## src/rtl/mips_pkg.sv

```systemverilog
// mips_pkg: shared types and constants for the MIPS run-and-dump controller.
//   state_e       - controller FSM states
//   DUMP_SEL_REG  - dump phase / dump_sel value for register-file words
//   DUMP_SEL_MEM  - dump phase / dump_sel value for data-memory words
//   addr_w()      - address width for an N-entry array (never below 1 bit)
//   max_u()       - unsigned maximum, for sizing the shared dump index
package mips_pkg;

    typedef enum logic [2:0] {
        StIdle,
        StRun,
        StFetch,
        StCapture,
        StPresent,
        StDone
    } state_e;

    localparam logic DUMP_SEL_REG = 1'b0;
    localparam logic DUMP_SEL_MEM = 1'b1;

    function automatic int unsigned max_u(input int unsigned a, input int unsigned b);
        return (a > b) ? a : b;
    endfunction

    // A single-entry array still needs a 1-bit address port.
    function automatic int unsigned addr_w(input int unsigned n);
        return (n > 1) ? $clog2(n) : 1;
    endfunction

endpackage

```

## src/rtl/mips_run_dump_ctrl_if.sv

```systemverilog
// mips_run_dump_ctrl_if: host/core/dump-stream signal bundle of the run-and-dump controller.
//   Run control : start, run_cycles, core_halt, core_en, cycles_run, busy, done
//   Read ports  : reg_raddr/reg_rdata, mem_raddr/mem_rdata (1-cycle read latency)
//   Dump stream : dump_valid/dump_ready, dump_data, dump_sel, dump_addr
// Modports: master = controller side, slave = host/core/memory side.
interface mips_run_dump_ctrl_if #(
    parameter int unsigned DATA_W    = 32,
    parameter int unsigned REG_COUNT = 32,
    parameter int unsigned MEM_DEPTH = 256,
    parameter int unsigned CYC_W     = 16
);
    localparam int unsigned RA_W = mips_pkg::addr_w(REG_COUNT);
    localparam int unsigned MA_W = mips_pkg::addr_w(MEM_DEPTH);
    localparam int unsigned DA_W = mips_pkg::addr_w(mips_pkg::max_u(REG_COUNT, MEM_DEPTH));

    logic              start;
    logic [CYC_W-1:0]  run_cycles;
    logic              core_halt;
    logic              core_en;
    logic [RA_W-1:0]   reg_raddr;
    logic [DATA_W-1:0] reg_rdata;
    logic [MA_W-1:0]   mem_raddr;
    logic [DATA_W-1:0] mem_rdata;
    logic              dump_valid;
    logic              dump_ready;
    logic [DATA_W-1:0] dump_data;
    logic              dump_sel;
    logic [DA_W-1:0]   dump_addr;
    logic [CYC_W-1:0]  cycles_run;
    logic              busy;
    logic              done;

    modport master (
        input  start, run_cycles, core_halt, reg_rdata, mem_rdata, dump_ready,
        output core_en, reg_raddr, mem_raddr, dump_valid, dump_data, dump_sel, dump_addr,
               cycles_run, busy, done
    );

    modport slave (
        output start, run_cycles, core_halt, reg_rdata, mem_rdata, dump_ready,
        input  core_en, reg_raddr, mem_raddr, dump_valid, dump_data, dump_sel, dump_addr,
               cycles_run, busy, done
    );

endinterface

```

## src/rtl/mips_sat_counter.sv

```systemverilog
// mips_sat_counter: W-bit up-counter that sticks at all-ones instead of wrapping.
//   clock   - rising-edge clock
//   reset   - asynchronous active-high reset, clears the count
//   i_clr   - synchronous clear (wins over i_en)
//   i_en    - count up by one
//   o_count - current count
module mips_sat_counter #(
    parameter int unsigned W = 16
) (
    input  logic         clock,
    input  logic         reset,
    input  logic         i_clr,
    input  logic         i_en,
    output logic [W-1:0] o_count
);

    logic [W-1:0] r_count;

    always_ff @(posedge clock or posedge reset) begin
        if (reset) begin
            r_count <= '0;
        end else if (i_clr) begin
            r_count <= '0;
        end else if (i_en && (r_count != '1)) begin
            r_count <= r_count + 1'b1;
        end
    end

    assign o_count = r_count;

endmodule

```

## src/rtl/mips_run_dump_ctrl.sv

```systemverilog
// mips_run_dump_ctrl: runs the MIPS core for a cycle budget (or until halt), then streams the
// register file and, optionally, data memory out over a valid/ready dump interface.
//   clock - rising-edge clock
//   reset - asynchronous active-high reset, returns everything to idle
//   bus   - mips_run_dump_ctrl_if.master: start/budget/halt in, core_en out, read ports to the
//           register file and data memory, dump stream out, cycles_run/busy/done status.
// Build option: define MIPS_DUMP_MEM_EN to include the data-memory dump phase. Without it only
// the registers are dumped, mem_raddr is tied to 0 and dump_sel stays 0.
module mips_run_dump_ctrl
    import mips_pkg::*;
#(
    parameter int unsigned DATA_W    = 32,
    parameter int unsigned REG_COUNT = 32,
    parameter int unsigned MEM_DEPTH = 256,
    parameter int unsigned CYC_W     = 16
) (
    input logic                clock,
    input logic                reset,
    mips_run_dump_ctrl_if.master bus
);

    localparam int unsigned RA_W = addr_w(REG_COUNT);
    localparam int unsigned MA_W = addr_w(MEM_DEPTH);
    localparam int unsigned DA_W = addr_w(max_u(REG_COUNT, MEM_DEPTH));

    localparam logic [DA_W-1:0] REG_LAST = DA_W'(REG_COUNT - 1);
    localparam logic [DA_W-1:0] MEM_LAST = DA_W'(MEM_DEPTH - 1);

`ifdef MIPS_DUMP_MEM_EN
    localparam bit MEM_EN = 1'b1;
`else
    localparam bit MEM_EN = 1'b0;
`endif

    state_e            r_state;
    state_e            w_state_next;
    logic [CYC_W-1:0]  r_budget;
    logic              r_phase;
    logic [DA_W-1:0]   r_index;
    logic [DATA_W-1:0] r_dump_data;
    logic              r_dump_sel;
    logic [DA_W-1:0]   r_dump_addr;

    logic              w_start_ok;
    logic              w_cnt_en;
    logic [CYC_W-1:0]  w_cycles_run;
    logic [CYC_W:0]    w_cnt_inc;
    logic              w_run_last;
    logic              w_hs;
    logic              w_at_last;
    logic              w_reading;

    logic              w_core_en;
    logic              w_busy;
    logic              w_done;
    logic              w_dump_valid;
    logic [RA_W-1:0]   w_reg_raddr;
    logic [MA_W-1:0]   w_mem_raddr;

    assign w_start_ok = (r_state == StIdle) && bus.start;
    assign w_cnt_en   = (r_state == StRun);

    mips_sat_counter #(
        .W (CYC_W)
    ) u_cycles (
        .clock   (clock),
        .reset   (reset),
        .i_clr   (w_start_ok),
        .i_en    (w_cnt_en),
        .o_count (w_cycles_run)
    );

    // One bit wider so the +1 compare cannot alias when the count is all-ones.
    assign w_cnt_inc  = {1'b0, w_cycles_run} + {{CYC_W{1'b0}}, 1'b1};
    assign w_run_last = (w_cnt_inc == {1'b0, r_budget});
    assign w_hs       = (r_state == StPresent) && bus.dump_ready;
    assign w_at_last  = (r_phase == DUMP_SEL_MEM) ? (r_index == MEM_LAST) : (r_index == REG_LAST);
    assign w_reading  = (r_state == StFetch) || (r_state == StCapture);

    // State register
    always_ff @(posedge clock or posedge reset) begin
        if (reset) begin
            r_state <= StIdle;
        end else begin
            r_state <= w_state_next;
        end
    end

    // Next-state logic
    always_comb begin
        w_state_next = r_state;
        unique case (r_state)
            StIdle: begin
                if (bus.start) begin
                    w_state_next = (bus.run_cycles == '0) ? StFetch : StRun;
                end
            end
            StRun: begin
                if (w_run_last || bus.core_halt) begin
                    w_state_next = StFetch;
                end
            end
            StFetch:   w_state_next = StCapture;
            StCapture: w_state_next = StPresent;
            StPresent: begin
                if (w_hs) begin
                    if (!w_at_last) begin
                        w_state_next = StFetch;
                    end else if (MEM_EN && (r_phase == DUMP_SEL_REG)) begin
                        w_state_next = StFetch;
                    end else begin
                        w_state_next = StDone;
                    end
                end
            end
            StDone:    w_state_next = StIdle;
            default:   w_state_next = StIdle;
        endcase
    end

    // Outputs decoded from state
    always_comb begin
        w_core_en    = (r_state == StRun);
        w_busy       = (r_state != StIdle);
        w_done       = (r_state == StDone);
        w_dump_valid = (r_state == StPresent);
        w_reg_raddr  = '0;
        w_mem_raddr  = '0;
        if (w_reading && (r_phase == DUMP_SEL_REG)) begin
            w_reg_raddr = r_index[RA_W-1:0];
        end
`ifdef MIPS_DUMP_MEM_EN
        if (w_reading && (r_phase == DUMP_SEL_MEM)) begin
            w_mem_raddr = r_index[MA_W-1:0];
        end
`endif
    end

    // Budget, dump phase/index and the captured dump word
    always_ff @(posedge clock or posedge reset) begin
        if (reset) begin
            r_budget    <= '0;
            r_phase     <= DUMP_SEL_REG;
            r_index     <= '0;
            r_dump_data <= '0;
            r_dump_sel  <= DUMP_SEL_REG;
            r_dump_addr <= '0;
        end else begin
            case (r_state)
                StIdle: begin
                    if (bus.start) begin
                        r_budget <= bus.run_cycles;
                        r_phase  <= DUMP_SEL_REG;
                        r_index  <= '0;
                    end
                end
                StCapture: begin
                    // Read data for the address driven in FETCH arrives this cycle.
                    r_dump_data <= (r_phase == DUMP_SEL_MEM) ? bus.mem_rdata : bus.reg_rdata;
                    r_dump_sel  <= r_phase;
                    r_dump_addr <= r_index;
                end
                StPresent: begin
                    if (w_hs) begin
                        if (!w_at_last) begin
                            r_index <= r_index + 1'b1;
                        end else if (MEM_EN && (r_phase == DUMP_SEL_REG)) begin
                            r_index <= '0;
                            r_phase <= DUMP_SEL_MEM;
                        end
                    end
                end
                default: ;
            endcase
        end
    end

    assign bus.core_en    = w_core_en;
    assign bus.busy       = w_busy;
    assign bus.done       = w_done;
    assign bus.dump_valid = w_dump_valid;
    assign bus.reg_raddr  = w_reg_raddr;
    assign bus.mem_raddr  = w_mem_raddr;
    assign bus.dump_data  = r_dump_data;
    assign bus.dump_sel   = r_dump_sel;
    assign bus.dump_addr  = r_dump_addr;
    assign bus.cycles_run = w_cycles_run;

endmodule

```

## src/flat_wrapper.sv

```systemverilog
// flat-port wrapper written by rule: the top's interface ports become plain ports
module mips_run_dump_ctrl_flat import mips_pkg::*;
#(
    parameter int unsigned DATA_W    = 32,
    parameter int unsigned REG_COUNT = 32,
    parameter int unsigned MEM_DEPTH = 256,
    parameter int unsigned CYC_W     = 16
)
  (clock, reset, bus_start, bus_run_cycles, bus_core_halt, bus_reg_rdata, bus_mem_rdata, bus_dump_ready, bus_core_en, bus_reg_raddr, bus_mem_raddr, bus_dump_valid, bus_dump_data, bus_dump_sel, bus_dump_addr, bus_cycles_run, bus_busy, bus_done);
  mips_run_dump_ctrl_if #(.DATA_W(DATA_W), .REG_COUNT(REG_COUNT), .MEM_DEPTH(MEM_DEPTH), .CYC_W(CYC_W)) bus_i ();
  input logic clock;
  input logic reset;
  input wire logic [$bits(bus_i.start)-1:0] bus_start;
  input wire logic [$bits(bus_i.run_cycles)-1:0] bus_run_cycles;
  input wire logic [$bits(bus_i.core_halt)-1:0] bus_core_halt;
  input wire logic [$bits(bus_i.reg_rdata)-1:0] bus_reg_rdata;
  input wire logic [$bits(bus_i.mem_rdata)-1:0] bus_mem_rdata;
  input wire logic [$bits(bus_i.dump_ready)-1:0] bus_dump_ready;
  output wire logic [$bits(bus_i.core_en)-1:0] bus_core_en;
  output wire logic [$bits(bus_i.reg_raddr)-1:0] bus_reg_raddr;
  output wire logic [$bits(bus_i.mem_raddr)-1:0] bus_mem_raddr;
  output wire logic [$bits(bus_i.dump_valid)-1:0] bus_dump_valid;
  output wire logic [$bits(bus_i.dump_data)-1:0] bus_dump_data;
  output wire logic [$bits(bus_i.dump_sel)-1:0] bus_dump_sel;
  output wire logic [$bits(bus_i.dump_addr)-1:0] bus_dump_addr;
  output wire logic [$bits(bus_i.cycles_run)-1:0] bus_cycles_run;
  output wire logic [$bits(bus_i.busy)-1:0] bus_busy;
  output wire logic [$bits(bus_i.done)-1:0] bus_done;
  assign bus_i.start = bus_start;
  assign bus_i.run_cycles = bus_run_cycles;
  assign bus_i.core_halt = bus_core_halt;
  assign bus_i.reg_rdata = bus_reg_rdata;
  assign bus_i.mem_rdata = bus_mem_rdata;
  assign bus_i.dump_ready = bus_dump_ready;
  assign bus_core_en = bus_i.core_en;
  assign bus_reg_raddr = bus_i.reg_raddr;
  assign bus_mem_raddr = bus_i.mem_raddr;
  assign bus_dump_valid = bus_i.dump_valid;
  assign bus_dump_data = bus_i.dump_data;
  assign bus_dump_sel = bus_i.dump_sel;
  assign bus_dump_addr = bus_i.dump_addr;
  assign bus_cycles_run = bus_i.cycles_run;
  assign bus_busy = bus_i.busy;
  assign bus_done = bus_i.done;
  mips_run_dump_ctrl #(.DATA_W(DATA_W), .REG_COUNT(REG_COUNT), .MEM_DEPTH(MEM_DEPTH), .CYC_W(CYC_W)) u_core (.clock(clock), .reset(reset), .bus(bus_i));
endmodule
```

## config.mk

```make
export PLATFORM = asap7
export DESIGN_NAME = mips_run_dump_ctrl_flat
export DESIGN_NICKNAME = d
export VERILOG_FILES = /design/src/rtl/mips_pkg.sv /design/src/rtl/mips_run_dump_ctrl_if.sv /design/src/rtl/mips_sat_counter.sv /design/src/rtl/mips_run_dump_ctrl.sv /design/src/flat_wrapper.sv
export SDC_FILE = /design/constraint.sdc
export NUM_CORES = 1
export LEC_CHECK = 0
export BUFFER_PORTS_ARGS = -buffer_cell BUFx2_ASAP7_75t_R
export CAP_MARGIN = 25
export CELL_PAD_IN_SITES_DETAIL_PLACEMENT = 0
export CELL_PAD_IN_SITES_GLOBAL_PLACEMENT = 1
export CORE_ASPECT_RATIO = 0.7
export CORE_MARGIN = 1.2
export CORE_UTILIZATION = 25
export CORNER = TC
export DETAILED_ROUTE_END_ITERATION = 10
export PLACE_DENSITY = 0.59
export SLEW_MARGIN = 10
export SYNTH_ARGS = -nofsm -noshare
export SYNTH_HDL_FRONTEND = slang
export SYNTH_SLANG_ARGS = --single-unit
```

## constraint.sdc

```tcl
# times in ps, capacitances in fF
create_clock -name clock -period 1200 [get_ports clock]
set_clock_uncertainty 10 [all_clocks]
set_input_delay 300 -clock clock [delete_from_list [all_inputs] [get_ports clock]]
set_output_delay 300 -clock clock [all_outputs]
set_load 2 [all_outputs]
```

==> qor.yml <==
routing:
  drcViolationCount: 0
  drt-pass1-iter-count: 3
  wl_per_cell_um: 2.18
  ant_nets: 0
  postRouteWirelength_mm: 1.67
  vias: 4938
  dr_wl_m4_um: 112
  drt_iter0_markers: 78
  viasPerCell: 6.47
  routedLengthm2_um: 734
  wl_m3_um: 716
power:
  power_density_nw_per_um2: 4980
  peakVddDrop_v: 0.000834
  p_leak_nw: 58.0
synthesis:
  ys.flop_type: "DFFASRHQNx1"
  synth_area_leaders: "DFFASRHQNx1 (47%), OA21x2 (9.4%), OR2x2 (5.8%)"
  yosys.area_share.simple_pct: 21.8
  synth_xor_area_share_pct: 5.55
  postSynth.asyncResetShare_pct: 100
  synth_comb_area_leader: "simple AND/OR/NAND/NOR gates"
  synth.largest_area_cell: "DFFASRHQNx1"
  ys_seq_area_share_pct: 47.3
  ys_seq_elements: 83
  yosysWarningCount: 1
  synth_compound_area_share_pct: 17.3
  synth_fa_ha_area_share_pct: 0
  syn-instance-count: 467
  ys_types: 37
  synth_area_um2: 66.5
  syn_avg_cell_area_um2: 0.142
  synth_top_area_share_pct: 47.3
layout:
  final_cell_mix: "BUFx2 (118), DFFASRHQNx1 (83), TIEHIx1 (83)"
  antennaDiodeCount: 0
  area_growth_pct: 22.8
  drive_gt1_share_pct: 43.5
  num-nets-final: 745
  final_common_cell: "BUFx2"
  postLayoutCoreUtil_pct: 31.7
critical_path:
  worstPathRequired_ps: 890
  cp.arrival_ps: 326
  crit_chain: "INVx1 -> OR3x1 -> INVx2 -> BUFx2"
  slowest_stage: "DFFASRHQNx1"
  worstSetupPathType: "reg2out"
  critical_path.max_stage_delay_ps: 91
  endpoint_kind: "output port"
  rrSetupSlack_ps: 728
  rr_startpoint: "u_core.u_cycles.o_count[0]"
  reg2reg_to: "u_core.u_cycles.o_count[10]"
  startpoint_type: "register"
  cpLargestDelayFamily: "buffers and inverters"
  cp_num_buf_inv: 3
  worst-r2r-cell-count: 7
  cp_max_fo: 9
min_path:
  worstHoldPathType: "reg2reg"
  hold_depth: 1
  hold_end: "u_core.u_cycles.o_count[15]"
  min_from: "u_core.u_cycles.o_count[15]"
clocking:
  clk_path_buf_depth: 2
  cts_sinks: 83
  clock_latency_ps: 66
  cts.clk_slew.worst_paths_ps: 25
  cts_tree: "done"
  cts_root_buf: "BUFx4"
  cts_setup_buffers: 0
  ctsResizeCount: 0
  htreeDepth: 3
  cts_made_buffers: 9
  hold_buffers: 0
timing:
  period_minus_slack_ps: 636
  relSlewSlack_pct: 30.8
  hold_slack_ps: 58.6
  fin_crit_sh_pct: 53.0
  max_freq_ghz: 1.57
  tns_ps: 0
  worst_slew_pin_slew_ps: 221
  setup_viol: 0
  maxSlewViolCount: 0
  finalHoldViolCount: 0
  rsz0062_at_grt: "no"
  post-route-worst-setup-slack_ps: 564
status:
  status: "completed"
global_route:
  grt_overflow: 0
  grt_pass1_wl_mm: 2.53
  gr-usage-all-layers_pct: 5.73
  grt_max_degree: 50
  grt_pass1_vias: 4501
floorplanning:
  core.rowCount: 49
  dieArea_um2: 351
  io_pins: 159
  initial_core_util_pct: 25.9
  fp.dieH_um: 16.0
  core_um2: 257
  die_w_um: 21.9
placed_design:
  dp_hpwl_mm: 1.24
  gp_congestion: 0.563
  pre_cts_slack_ps: 628
  port_buffers: 117
flow_run:
  maxCapViolCount: 0
## flip-flops by register name, indices dropped and copies added, names as in the netlist
name and flops:
u_core.bus.dump_data 32, u_core.bus.dump_addr 8, u_core.r_state 3, u_core.u_cycles.o_count 16
u_core.r_budget 16, u_core.r_index 8
## area by class of cell
| class | instances | area, um^2 |
|---|---|---|
| tap | 98 | 2.86 |
| inverter | 69 | 3.05 |
| timing repair buffer | 120 | 8.79 |
| tie | 92 | 4.02 |
| sequential | 83 | 31.5 |
| fill | 1244 | 176 |
| clock buffer | 13 | 1.57 |
| multi-input combinational | 285 | 29.6 |
| clock inverter | 3 | 0.219 |
## how the worst max path moves through the flow
stage	cells after the start	startpoint	end	slack (ps)
after floorplan	7	bus_start	u_core.r_index[3]	668
after global placement	8	bus_start	u_core.r_index[3]	630
after detailed placement	8	bus_start	u_core.r_index[3]	628
after CTS	4	u_core.r_state[2]	bus_core_en	560
after global routing	4	u_core.r_state[2]	bus_core_en	548
final	4	u_core.r_state[2]	bus_core_en	564
## stage by stage
step	area [um^2]	std cells	power [W]
final	81.6	763	0.000406
after global routing	81.6	763	0.000425
after CTS	81.6	763	0.000411
after detailed placement	79.8	747	0.000356
after global placement	79.8	747	0.000355
after floorplan	70.4	557	0.000310
## cells by family after synthesis
group | after synthesis
xor gates and xnor gates | 23
buffers and inverters | 97
AOI/OAI and AO/OA | 106
and+or+nand+nor | 156
DFF | 83
other | 2
## cells in the mapped netlist (all sizes together), types with 3 or more instances
master     instances
NAND2             33
AO32               6
OA21              61
AND3              15
BUF               28
OR2               44
AND2              10
DFFASRHQN         83
OR3               18
XOR2               8
OA211              3
AO21              18
OAI21              9
OR4                8
AND4               5
OR5                6
XNOR2             15
NOR2              12
INV               69
## report_power, final
part | leakage [nW] | switching, W | internal (W) | total [W]
clock | 2.23 | 0.0000290 | 0.0000250 | 0.0000541
sequential | 14.5 | 0.0000218 | 0.000123 | 0.000145
combinational | 41.3 | 0.000101 | 0.000106 | 0.000207
## worst reg2reg max path, stage by stage, from the launching register on
cell         delay (ps)
DFFASRHQNx1          92
OR5x1                73
OR5x1                87
OR3x2                66
NAND2x2              39
AND2x4               38
AO21x1               22
AO32x2               28
## per-layer routing
metal / global-route usage, % / part of all wire (%) / up-vias
M7: 0 / 0 / -
M6: 0 / 0 / 0
M5: 2.39 / 6.2 / 0
M4: 1.82 / 6.7 / 107
M3: 9.99 / 43 / 274
M2: 14.1 / 44 / 2743
M1: - / - / 1814
Note: power is estimated with default switching activity, not from simulation.
